===== src/rtl/uart_boot_loader.sv =====
// rtl/uart_boot_loader.sv - UART 8N1 boot image receiver emitting 32-bit word writes
// Define UART_BOOT_LOADER_CKSUM_EN to require a trailing checksum word and expose cksum_err.
module uart_boot_loader #(
  parameter int unsigned CLKS_PER_BIT = 868,
  parameter logic [31:0] ADDR_BASE    = 32'h0000_0000,
  parameter int unsigned MAX_WORDS    = 16384
) (
  input  logic        clk,
  input  logic        rst_n,
  input  logic        rx,
  output logic [31:0] uart_data,
  output logic [31:0] uart_addr,
  output logic        uart_we,
  output logic        uart_done,
  output logic        frame_err,
  output logic        len_err,
`ifdef UART_BOOT_LOADER_CKSUM_EN
  output logic        cksum_err,
`endif
  output logic [15:0] words_loaded
);

  localparam int unsigned CW = $clog2(CLKS_PER_BIT);
  localparam logic [CW-1:0] FULL_RELOAD = CW'(CLKS_PER_BIT - 1);
  localparam logic [CW-1:0] HALF_RELOAD = CW'(CLKS_PER_BIT / 2 - 1);
  localparam logic [31:0]   MAX_N       = 32'(MAX_WORDS);

  typedef enum logic [1:0] {B_IDLE, B_START, B_DATA, B_STOP} bstate_t;
`ifdef UART_BOOT_LOADER_CKSUM_EN
  typedef enum logic [2:0] {L_LEN, L_DATA, L_CKSUM, L_DONE, L_ERR} lstate_t;
  localparam lstate_t AFTER_DATA = L_CKSUM;
`else
  typedef enum logic [2:0] {L_LEN, L_DATA, L_DONE, L_ERR} lstate_t;
  localparam lstate_t AFTER_DATA = L_DONE;
`endif

  bstate_t bstate, bnext;
  lstate_t lstate, lnext;
  logic          rx_meta, rx_sync;
  logic [CW-1:0] baud_cnt;
  logic [2:0]    bit_idx;
  logic [7:0]    rx_shift;
  logic          stop_wait, byte_valid;
  logic          baud_tick, shift_en, byte_ok, stop_bad;
  logic [1:0]    byte_idx;
  logic [23:0]   word_buf;
  logic [31:0]   n_words, full_word;
  logic          accepting, word_done, take_len, load_word, last_word;
`ifdef UART_BOOT_LOADER_CKSUM_EN
  logic [31:0]   sum;
`endif

  always_ff @(posedge clk) begin
    if (!rst_n) begin
      rx_meta <= 1'b1;
      rx_sync <= 1'b1;
      bstate  <= B_IDLE;
    end else begin
      rx_meta <= rx;
      rx_sync <= rx_meta;
      bstate  <= bnext;
    end
  end

  // After a bad stop bit, stay in B_STOP until the line returns high so a break is not read as a start
  always_comb begin
    bnext = bstate;
    case (bstate)
      B_IDLE:  if (!rx_sync) bnext = B_START;
      B_START: if (baud_tick) bnext = rx_sync ? B_IDLE : B_DATA;
      B_DATA:  if (baud_tick && bit_idx == 3'd7) bnext = B_STOP;
      B_STOP:  if (stop_wait ? rx_sync : (baud_tick && rx_sync)) bnext = B_IDLE;
      default: bnext = B_IDLE;
    endcase
  end

  always_comb begin
    baud_tick = (baud_cnt == '0);
    shift_en  = (bstate == B_DATA) && baud_tick;
    byte_ok   = (bstate == B_STOP) && !stop_wait && baud_tick && rx_sync;
    stop_bad  = (bstate == B_STOP) && !stop_wait && baud_tick && !rx_sync;
  end

  always_ff @(posedge clk) begin
    if (!rst_n) begin
      baud_cnt   <= '0;
      bit_idx    <= '0;
      rx_shift   <= '0;
      stop_wait  <= 1'b0;
      byte_valid <= 1'b0;
      frame_err  <= 1'b0;
    end else begin
      byte_valid <= byte_ok;
      if (bnext != bstate) baud_cnt <= (bnext == B_START) ? HALF_RELOAD : FULL_RELOAD;
      else if (baud_tick)  baud_cnt <= FULL_RELOAD;
      else                 baud_cnt <= baud_cnt - CW'(1);
      if (bstate != B_DATA) bit_idx <= '0;
      else if (shift_en)    bit_idx <= bit_idx + 3'd1;
      if (shift_en) rx_shift <= {rx_sync, rx_shift[7:1]};
      if (stop_bad) begin
        stop_wait <= 1'b1;
        frame_err <= 1'b1;
      end else if (bstate != B_STOP) begin
        stop_wait <= 1'b0;
      end
    end
  end

  always_ff @(posedge clk) begin
    if (!rst_n) lstate <= L_LEN;
    else        lstate <= lnext;
  end

  always_comb begin
    lnext = lstate;
    case (lstate)
      L_LEN: if (word_done) begin
        if (full_word == '0)       lnext = L_DONE;
        else if (full_word > MAX_N) lnext = L_ERR;
        else                       lnext = L_DATA;
      end
      L_DATA: if (uart_we && last_word) lnext = AFTER_DATA;
`ifdef UART_BOOT_LOADER_CKSUM_EN
      L_CKSUM: if (word_done) lnext = (full_word == sum) ? L_DONE : L_ERR;
`endif
      default: lnext = lstate;
    endcase
  end

  always_comb begin
`ifdef UART_BOOT_LOADER_CKSUM_EN
    accepting = (lstate == L_LEN) || (lstate == L_DATA) || (lstate == L_CKSUM);
`else
    accepting = (lstate == L_LEN) || (lstate == L_DATA);
`endif
    word_done = byte_valid && accepting && (byte_idx == 2'd3);
    full_word = {rx_shift, word_buf};
    take_len  = word_done && (lstate == L_LEN);
    load_word = word_done && (lstate == L_DATA);
    last_word = (({16'd0, words_loaded}) + 32'd1) == n_words;
    uart_done = (lstate == L_DONE);
  end

  // Address and count advance the cycle after each strobe, so the strobe carries this word's address
  always_ff @(posedge clk) begin
    if (!rst_n) begin
      byte_idx     <= '0;
      word_buf     <= '0;
      n_words      <= '0;
      uart_we      <= 1'b0;
      uart_data    <= '0;
      uart_addr    <= ADDR_BASE;
      words_loaded <= '0;
      len_err      <= 1'b0;
    end else begin
      if (byte_valid && accepting) begin
        case (byte_idx)
          2'd0:    word_buf[7:0]   <= rx_shift;
          2'd1:    word_buf[15:8]  <= rx_shift;
          2'd2:    word_buf[23:16] <= rx_shift;
          default: ;
        endcase
        byte_idx <= byte_idx + 2'd1;
      end
      uart_we <= load_word;
      if (load_word) uart_data <= full_word;
      if (uart_we) begin
        uart_addr    <= uart_addr + 32'd4;
        words_loaded <= words_loaded + 16'd1;
      end
      if (take_len) begin
        n_words <= full_word;
        if (full_word > MAX_N) len_err <= 1'b1;
      end
    end
  end

`ifdef UART_BOOT_LOADER_CKSUM_EN
  always_ff @(posedge clk) begin
    if (!rst_n) begin
      sum       <= '0;
      cksum_err <= 1'b0;
    end else begin
      if (take_len)       sum <= full_word;
      else if (load_word) sum <= sum + full_word;
      if (word_done && lstate == L_CKSUM && full_word != sum) cksum_err <= 1'b1;
    end
  end
`endif

endmodule


===== config.mk =====
export PLATFORM = asap7
export DESIGN_NAME = uart_boot_loader
export DESIGN_NICKNAME = d
export VERILOG_FILES = /design/src/rtl/uart_boot_loader.sv
export SDC_FILE = /design/constraint.sdc
export NUM_CORES = 1
export LEC_CHECK = 0
export BUFFER_PORTS_ARGS = -buffer_cell BUFx2_ASAP7_75t_R
export CORE_ASPECT_RATIO = 1.75
export CORE_MARGIN = 2.5
export CORE_UTILIZATION = 50
export CORNER = WC
export CTS_CLUSTER_SIZE = 20
export DETAILED_ROUTE_END_ITERATION = 7
export GPL_TIMING_DRIVEN = 1
export PLACE_DENSITY = 0.8
export SLEW_MARGIN = 20
export SYNTH_ARGS = -nofsm -noshare
export SYNTH_HDL_FRONTEND = slang
export SYNTH_SLANG_ARGS = --single-unit

===== constraint.sdc =====
# times in ps, capacitances in fF
create_clock -name clk -period 485 [get_ports clk]
set_input_delay 48.5 -clock clk [delete_from_list [all_inputs] [get_ports clk]]
set_output_delay 48.5 -clock clk [all_outputs]
set_load 2 [all_outputs]

==> flow_metrics.tcl, run 1 <==
set metrics [dict create \
    status "finished with violations" \
    violations "negative setup slack" \
    m3_usage 0.155 \
    cp.required_ps 587 \
    slew_headroom 0.333 \
    rrSetupSlack_ps -28 \
    post_drt_wl_per_cell_um 2.04 \
    fin_crit_sh 1.06 \
    antennaDiodeCount 0 \
    cts_tree "built" \
    start_kind "register" \
    finalSetupViolCount 12 \
    yosys.area_share.simple 0.242 \
    min_to "rx_meta" \
    grt_max_degree 93 \
    cts.reportedPaths.clkPinSlew_ps 27 \
    r2r-end "uart_addr[28]" \
    synth_flop_cell "DFFHQNx1" \
    cts_max_level 4 \
    drc 0 \
    use_m2 0.128 \
    m4_usage 0.0252 \
    reg2regPathDepth 7 \
    synth_comb_area_leader "simple AND/OR/NAND/NOR gates" \
    dr.pass1.iters 4 \
    clock_latency_ps 128 \
    crit_top_cell "OR5x1" \
    multi_input_comb_area_um2 52.9 \
    path_max_fanout 3 \
    busiest_layer "M3" \
    vias_per_cell 6.74 \
    regArea_um2 49.0 \
    synth-compound-area-share 0.153 \
    rr_startpoint "uart_addr[12]" \
    ant_nets 0 \
    start_util 0.512 \
    hold_violations 0 \
    fin_ws_ps -27.7 \
    min_period_ps 513 \
    maxCapViolations 0 \
    dieWidth_um 16.6 \
    cp-end-kind "register" \
    slew_viol_final 0 \
    syn_inst 956 \
    netlist_area_um2 118 \
    cts_buffer_depth 2 \
    track_usage 0.0676 \
    grt_pass1_wl_mm 3.72 \
    synth_fa_ha_area_frac 0 \
    critical_path.max_stage_delay_ps 86 \
    cts_sinks 168 \
    ys_async_sr_fraction 0 \
    p_per_area_nw_per_um2 5190 \
    pin_count 87 \
    fmax_mhz 1950 \
    holdPathStages 4 \
    total_power_w 0.000682 \
    hold_class "in2reg" \
    dr_total_vias 7765 \
    criticalPathCategory "reg2reg" \
    yosysUniqueCellTypes 30 \
    critPathSlowestCell "OR5x1" \
    peakVddDrop_mv 2.30 \
    dieHeight_um 25.3 \
    numCtsBuffers 17 \
    rows 74 \
    yosys_warnings 1 \
    post-dp-hpwl_mm 1.77 \
    rsz0062_at_grt "true" \
    coreArea_um2 231 \
    n_fill_cell 1209 \
    place_congestion 0.547 \
    ys_seq_area_frac 0.415 \
    overflow 0 \
    finalWirelength_mm 2.35 \
    crit_arrival_ps 615 \
    drive_gt1_frac 0.389 \
    hp-start "rx" \
    p_leak_nw 1940 \
    fin_util 0.569 \
    syn_to_final_growth_pct 11.3 \
    skew_ps 8.97 \
    synthXorXnorAreaFrac 0.0491 \
    syn_area_per_cell_um2 0.124 \
    final_net_count 994 \
    die_area_um2 421 \
    first_iter_violations 210 \
    worst-slew-pin-transition_ps 213 \
    path_cells "OR5x1 -> OR5x1 -> OR4x1 -> OR2x2 -> OR3x1 -> OAI21x1 -> AND3x1" \
    synth-seq-cells 168 \
    port_buffers 84 \
    grt_pass1_vias 7340 \
    clockRootBuffer "BUFx4" \
]
[worst max-delay path by stage]
stage                    end             from  slack (ps)
5_1_grt        uart_addr[28]    uart_addr[11]         -43
3_5_place_dp       lstate[1]  words_loaded[4]         -29
4_1_cts        uart_addr[28]    uart_addr[12]         -25
6_report       uart_addr[28]    uart_addr[12]         -28
3_3_place_gp   uart_addr[19]    uart_addr[12]         -21
2_1_floorplan  uart_addr[28]          uart_we         -77
[layout by cell type, fill, tap and decap left out, types with 10 or more instances in the layout]
master    count
AND3x1       50
OR3x1        30
NOR2x1       15
OR4x1        13
BUFx10       17
OA211x2     104
OA21x2       10
AND4x1       14
XOR2x2       11
AND2x2       16
BUFx2       151
DFFHQNx1    168
OAI21x1      13
XNOR2x2      23
OR2x2        22
NAND2x1     140
INVx1       128
AO21x1       11
[power breakdown]
group | leakage, nW | switching [W] | total (W) | internal [W]
Clock | 114 | 0.000133 | 0.000299 | 0.000166
Combinational | 1400 | 0.0000214 | 0.0000457 | 0.0000229
Sequential | 425 | 0.00000514 | 0.000337 | 0.000332
[state kept, by name, summed over array words and instances (netlist names), 3 cells and up]
signal / cells
baud_cnt: 10
bit_idx: 3
n_words: 32
rx_shift: 8
uart_addr: 30
uart_data: 32
word_buf: 24
words_loaded: 16
[logic make-up (layout without fill, tap and decap cells)]
group	Yosys count	count (layout)
compound gates	155	155
simple gates	317	317
buf+inv	279	326
other cells	1	2
xor+xnor	36	36
flops	168	168
[per-stage QoR]
stage | cell area (um^2) | setup slack (ps) | hold WS [ps] | TNS, ps | cells
finish | 131 | -27.7 | 9.87 | -209 | 1152
global route | 131 | -42.7 | 4.39 | -375 | 1152
CTS | 131 | -25.1 | 5.99 | -154 | 1147
detailed placement | 124 | -28.9 | 68.3 | -194 | 1110
global placement | 124 | -21.0 | 68.2 | -140 | 1110
floorplan | 119 | -76.9 | 64.9 | -538 | 957
[layout make-up]
cell class,instances,share of cell area
clock inverter,11,0.0180
tap,148,0.0328
tie,2,0.000665
timing repair buffer,166,0.0966
sequential,168,0.373
clock buffer,21,0.0344
inverter,128,0.0426
multi-input combinational,508,0.402
[synthesized netlist by cell type (13+ instances only)]
master	number	area, um^2
XNOR2x2	23	3.69
OR3x1	30	2.62
NOR2x1	15	1.31
AND3x1	50	4.37
OAI21x1	13	1.52
INVx1	128	5.60
AND2x2	16	1.40
NAND2x1	141	12.3
AND4x1	15	1.53
OR2x2	22	1.92
DFFHQNx1	168	49.0
OR4x1	13	1.33
OA211x2	104	12.1
BUFx2	149	10.9
[metal layers]
layer  wire length (um)  vias to the layer above  share of wire
M1                    -                     3114              -
M2                  802                     4249           0.34
M3                 1310                      350           0.56
M4                  192                       52          0.082
M5                   49                        0          0.021
M6                    0                        0              0
M7                    0                        -              0
[critical path, delay by kind of cell (launching register included)]
family	cells	cell delay [ps]
compound gates	1	24
simple gates	6	380
flops	1	82
[repair_timing]
item / CTS / global route
setup buffers: 2 / 5
pin swaps: 13 / 1
gates resized for setup: 3 / 3
setup endpoints to repair: 11 / 13
hold endpoints to repair: 19 / 0
hold buffers: 3 / 0
No activity file was read; power rests on OpenSTA's default activity.
==> inputs of run 2 (changes only) <==
--- a/config.mk
+++ b/config.mk
@@ -8,12 +8,13 @@
 export BUFFER_PORTS_ARGS = -buffer_cell BUFx2_ASAP7_75t_R
 export CORE_ASPECT_RATIO = 1.75
 export CORE_MARGIN = 2.5
-export CORE_UTILIZATION = 50
+export CORE_UTILIZATION = 54
 export CORNER = WC
 export CTS_CLUSTER_SIZE = 20
 export DETAILED_ROUTE_END_ITERATION = 7
 export GPL_TIMING_DRIVEN = 1
-export PLACE_DENSITY = 0.8
+export PLACE_DENSITY = 0.84
+export SKIP_LAST_GASP = 1
 export SLEW_MARGIN = 20
 export SYNTH_ARGS = -nofsm -noshare
 export SYNTH_HDL_FRONTEND = slang
==> run 2 against run 1 <==
Flip-flop and latch count is the same. Hold slack gained 3.2 ps. Critical path depth is 1 higher. Die area is 5.6% lower. Worst setup slack better by 6.0 ps. Final cell count stayed put. Clock power up 2%. Clock skew down 0.25 ps. Combinational power about the same. The run still ends with negative setup slack unresolved. Routed wire length decreased by 2.4%.
==> flow_metrics.tcl, run 2 (same netlist as run 1, synthesis figures left out) <==
set metrics [dict create \
    p_int_w 0.000539 \
    slew_viol_final 0 \
    hold_class "in2reg" \
    start_kind "register" \
    criticalPathCategory "reg2reg" \
    drc 0 \
    peakVddDrop_mv 3.99 \
    start_util 0.554 \
    pwr-share-comb 0.066 \
    finalSetupViolCount 9 \
    grt_max_degree 60 \
    critPathSlowestCell "OR5x1" \
    numCtsBuffers 17 \
    path_max_fanout 7 \
    crit_arrival_ps 615 \
    fmax_mhz 1970 \
    rsz0062_at_grt "true" \
    p_seq_frac 0.491 \
    port_buffers 84 \
    grt_pass1_vias 7207 \
    power_switching_w 0.000147 \
    first_iter_violations 167 \
    vias_per_cell 6.73 \
    pin_count 87 \
    coreArea_um2 213 \
    switching_share 0.214 \
    hold_violations 0 \
    crit_top_cell "OR5x1" \
    overflow 0 \
    cpLargestDelayFamily "simple AND/OR/NAND/NOR gates" \
    m3_usage 0.158 \
    hold_ws_ps 13.1 \
    track_usage 0.0695 \
    maxCapViolations 0 \
    final_common_cell "DFFHQNx1" \
    cp.required_ps 593 \
    finalWirelength_mm 2.30 \
    drive_gt1_frac 0.393 \
    ant_nets 0 \
    dr.pass1.iters 4 \
    slew_headroom 0.332 \
    cts.reportedPaths.clkPinSlew_ps 25 \
    stdcell_count 1152 \
    p_clk_frac 0.443 \
    path_cells "OR5x1 -> BUFx3 -> OR2x2 -> OA211x2 -> OR5x1 -> OR5x1 -> NOR2x1 -> AO221x1" \
    clock_latency_ps 127 \
    clockRootBuffer "BUFx4" \
    fin_crit_sh 1.04 \
    die_area_um2 397 \
    dieHeight_um 24.6 \
    cts_buffer_depth 2 \
    cts_tree "built" \
    final_net_count 1001 \
    dr_total_vias 7753 \
    violations "negative setup slack" \
    rows 71 \
    crit_buf_inv 1 \
    place_congestion 0.544 \
    grt_pass1_wl_mm 3.62 \
    fin_ws_ps -21.7 \
    dieWidth_um 16.2 \
    status "finished with violations" \
    use_m2 0.133 \
    p_leak_nw 1950 \
    cts_max_level 4 \
    busiest_layer "M3" \
    min_period_ps 507 \
    worst-slew-pin-transition_ps 214 \
    post-dp-hpwl_mm 1.75 \
    final_cell_mix "DFFHQNx1 (168), BUFx2 (158), NAND2x1 (140)" \
    antennaDiodeCount 0 \
    cts_sinks 168 \
    m4_usage 0.0260 \
    place_inst 1110 \
    p_per_area_nw_per_um2 5260 \
    skew_ps 8.72 \
    critical_path.max_stage_delay_ps 84 \
    rrSetupSlack_ps -22 \
    post_drt_wl_per_cell_um 1.99 \
    syn_to_final_growth_pct 10.7 \
    cp-end-kind "register" \
    reg_top3 "n_words (32), uart_data (32), uart_addr (30)" \
]
[run 2: changes by cell type in the layout (fill, tap and decap cells not counted), sizes merged]
| cell | delta |
|---|---|
| CKINVDC | -5 |
| INV | -1 |
| BUF | +12 |
[run 2: power by group through the flow]
| stage | clock network (W) | registers (W) | logic, W |
|---|---|---|---|
| finish | 0.000305 | 0.000338 | 0.0000455 |
| global route | 0.000317 | 0.000338 | 0.0000477 |
| CTS | 0.000307 | 0.000338 | 0.0000454 |
| detailed placement | 0 | 0.000349 | 0.0000450 |
| global placement | 0 | 0.000349 | 0.0000446 |
| floorplan | 0 | 0.000348 | 0.0000407 |
[run 2: what timing repair did]
action                                  in CTS  in global routing
endpoints found under the hold margin       18                  0
endpoints found under the setup margin      11                 16
setup buffers                                5                  3
hold buffers                                 3                  0
pin swaps                                   13                 14
cloned                                       0                  0
resized for setup                            3                  5
[run 2: final timing paths]
kind | startpoint | to | cells past startpoint
worst max-delay path | words_loaded[4] | lstate[1] | 8
worst min-delay path | rx | rx_meta | 4
worst max register to register | words_loaded[4] | lstate[1] | 8
worst min register to register | rx_meta | rx_sync | 1
[run 2: through the flow]
| stage | cell area [um^2] | utilization | TNS, ps | power [W] | worst slack [ps] |
|---|---|---|---|---|---|
| after floorplan | 119 | - | -538 | 0.000389 | -76.9 |
| after global placement | 124 | 0.580 | -140 | 0.000393 | -22.6 |
| after detailed placement | 124 | 0.580 | -199 | 0.000394 | -28.7 |
| after CTS | 130 | 0.612 | -130 | 0.000690 | -21.0 |
| after global routing | 131 | 0.613 | -260 | 0.000702 | -32.4 |
| final | 131 | 0.613 | -122 | 0.000688 | -21.7 |
[run 2: layout make-up]
type	count	area, um^2
multi-input combinational	508	52.9
fill	1102	82.5
sequential	168	49.0
tap	142	4.14
clock buffer	26	5.32
tie	2	0.0875
timing repair buffer	173	13.0
inverter	128	5.60
clock inverter	5	0.700
[run 2: worst register-to-register path, stage by stage, from the launching register on]
cell	delay, ps
DFFHQNx1	81
OR5x1	84
BUFx3	42
OR2x2	40
OA211x2	48
OR5x1	59
OR5x1	77
NOR2x1	20
AO221x1	38
[run 2: metal layers]
layer,share of wire,wire [um],up-vias
M1,-,-,3128
M2,0.34,787,4216
M3,0.55,1270,351
M4,0.082,188,58
M5,0.024,55,0
M6,0,0,0
M7,0,0,-
==> inputs of run 3 (changes only) <==
--- a/config.mk
+++ b/config.mk
@@ -8,12 +8,13 @@
 export BUFFER_PORTS_ARGS = -buffer_cell BUFx2_ASAP7_75t_R
 export CORE_ASPECT_RATIO = 1.75
 export CORE_MARGIN = 2.5
-export CORE_UTILIZATION = 54
+export CORE_UTILIZATION = 55
 export CORNER = WC
+export CTS_BUF_LIST = BUFx4_ASAP7_75t_R BUFx8_ASAP7_75t_R
 export CTS_CLUSTER_SIZE = 20
 export DETAILED_ROUTE_END_ITERATION = 7
 export GPL_TIMING_DRIVEN = 1
-export PLACE_DENSITY = 0.84
+export PLACE_DENSITY = 0.85
 export SKIP_LAST_GASP = 1
 export SLEW_MARGIN = 20
 export SYNTH_ARGS = -nofsm -noshare
==> run 3 against run 2 <==
The flow still finishes with violations (negative setup slack). Via count shrank 1.8%. Final cell count is essentially flat. Clock power shrank 22%. Register-to-register slack lost 7 ps. Clock skew grew 0.18 ps. Critical path depth shrank 1. Combinational power is essentially flat. Clock-buffer cell count shrank 3. First-iteration DRC count grew 1.2%. Worst setup slack lost 6.7 ps. Non-clock buffer count shrank 2. Global-route usage is essentially flat. Critical endpoint is now uart_addr[31]. Largest power group unchanged.
==> flow_metrics.tcl, run 3 (same netlist as run 1, synthesis figures left out) <==
set metrics [dict create \
    ant_nets 0 \
    numCtsBuffers 17 \
    hold_class "in2reg" \
    finalWirelength_mm 2.27 \
    peakVddDrop_mv 4.03 \
    path_max_fanout 3 \
    post_drt_wl_per_cell_um 1.97 \
    drive_gt1_frac 0.392 \
    path_cells "OR5x1 -> OR5x1 -> OR4x1 -> OR3x1 -> OR3x1 -> XNOR2x1 -> AND2x2" \
    hp-start "rx" \
    cts_max_level 4 \
    slew_headroom 0.355 \
    slew_viol_final 0 \
    drt-m2-wl_um 777 \
    min_period_ps 513 \
    min_to "rx_meta" \
    p_per_area_nw_per_um2 4820 \
    grt_pass1_vias 7058 \
    place_congestion 0.577 \
    final_common_cell "DFFHQNx1" \
    criticalPathCategory "reg2reg" \
    critPathSlowestCell "OR5x1" \
    clock_latency_ps 118 \
    cts_tree "built" \
    status "finished with violations" \
    fin_setup_tns_ps -183 \
    drc 0 \
    dr.pass1.iters 4 \
    crit_arrival_ps 608 \
    wl_m3_mm 1.25 \
    cts_buffer_depth 2 \
    dr_wl_m4_um 196 \
    skew_ps 8.90 \
    finalSetupViolCount 11 \
    post-dp-hpwl_mm 1.75 \
    rr_startpoint "uart_addr[12]" \
    dr_total_vias 7612 \
    clockRootBuffer "BUFx4" \
    holdPathStages 4 \
    hold_violations 0 \
    rows 71 \
    antennaDiodeCount 0 \
    n_fill_cell 1063 \
    start_util 0.559 \
    cp-end-kind "register" \
    cp.required_ps 579 \
    first_iter_violations 169 \
    syn_to_final_growth_pct 9.18 \
    dieHeight_um 24.4 \
    critical_path.max_stage_delay_ps 87 \
    maxCapViolations 0 \
    worst-slew-pin-transition_ps 206 \
    track_usage 0.0695 \
    violations "negative setup slack" \
    reg2regPathDepth 7 \
    rsz0062_at_grt "true" \
    vias_per_cell 6.61 \
    cts_sinks 168 \
    rrSetupSlack_ps -28 \
    fin_crit_sh 1.06 \
    grt_max_degree 77 \
    cts.reportedPaths.clkPinSlew_ps 27 \
    p_leak_nw 1900 \
    place_ws_ps -23.2 \
    dieWidth_um 16.1 \
    start_kind "register" \
    port_buffers 84 \
    grt_pass1_wl_mm 3.57 \
    fin_ws_ps -28.3 \
    final_cell_mix "DFFHQNx1 (168), BUFx2 (160), NAND2x1 (140)" \
    pin_count 87 \
    fmax_mhz 1950 \
    reg_top3 "n_words (32), uart_data (32), uart_addr (30)" \
    final_net_count 999 \
    r2r-end "uart_addr[31]" \
    die_area_um2 392 \
    overflow 0 \
    coreArea_um2 211 \
]
## run 3: cell types whose count changed in the layout (fill, tap and decap cells not counted), moves of 2 or more
cell,delta
INVx5,-2
BUFx3,-5
BUFx24,-2
BUFx2,+2
BUFx4,+3
BUFx10,-20
INVx6,+2
INVx3,+2
BUFx8,+19
INVx4,+3
## run 3: repair_timing
| item | CTS | global route |
|---|---|---|
| gates cloned | 0 | 0 |
| pin swaps | 12 | 10 |
| endpoints found under the hold margin | 3 | 0 |
| hold buffers | 3 | 0 |
| endpoints found under the setup margin | 11 | 15 |
| resized for setup | 2 | 1 |
| setup buffers | 2 | 5 |
## run 3: where the power goes
group / leakage [nW] / internal (W) / switching [W]
Clock: 82.7 / 0.000123 / 0.000116
Combinational: 1390 / 0.0000229 / 0.0000212
Sequential: 425 / 0.000331 / 0.00000529
## run 3: how the worst max path moves through the flow
stage | startpoint | slack, ps | end
after floorplan | uart_we | -77 | uart_addr[28]
after global placement | uart_addr[12] | -19 | uart_addr[19]
after detailed placement | words_loaded[4] | -23 | lstate[1]
after CTS | uart_addr[12] | -21 | uart_addr[31]
after global routing | uart_addr[12] | -40 | uart_addr[31]
final | uart_addr[12] | -28 | uart_addr[31]
## run 3: cell type report
type,instances,area [um^2],share of cell area
clock buffers,23,3.73,0.0289
clock inverters,9,0.816,0.00633
inverters,128,5.60,0.0434
multi-input cells,508,52.9,0.410
flip-flops and latches,168,49.0,0.380
well taps,142,4.14,0.0321
tie cells,2,0.0875,0.000678
repair buffers,171,12.7,0.0987
## run 3: worst max-delay path, delay by kind of cell, from the launching register on
| family | cells | cell delay [ps] |
|---|---|---|
| XOR/XNOR | 1 | 20 |
| flip-flops | 1 | 83 |
| AND/OR/NAND/NOR | 6 | 386 |
## run 3: routing by layer
layer	share of wire	global-route usage	up-vias
M7	0	0	-
M6	0	0	0
M5	0.021	0.0159	0
M4	0.086	0.0255	54
M3	0.55	0.160	335
M2	0.34	0.132	4098
M1	-	-	3125
## run 3: stage by stage
stage | hold WS [ps] | area [um^2] | util | instances | total power (W)
6_report | 18.7 | 129 | 0.611 | 1151 | 0.000622
5_1_grt | 10.1 | 129 | 0.611 | 1151 | 0.000636
4_1_cts | 14.5 | 129 | 0.609 | 1146 | 0.000623
3_5_place_dp | 69.0 | 124 | 0.586 | 1109 | 0.000394
3_3_place_gp | 68.0 | 124 | 0.586 | 1109 | 0.000393
2_1_floorplan | 64.9 | 119 | - | 957 | 0.000389
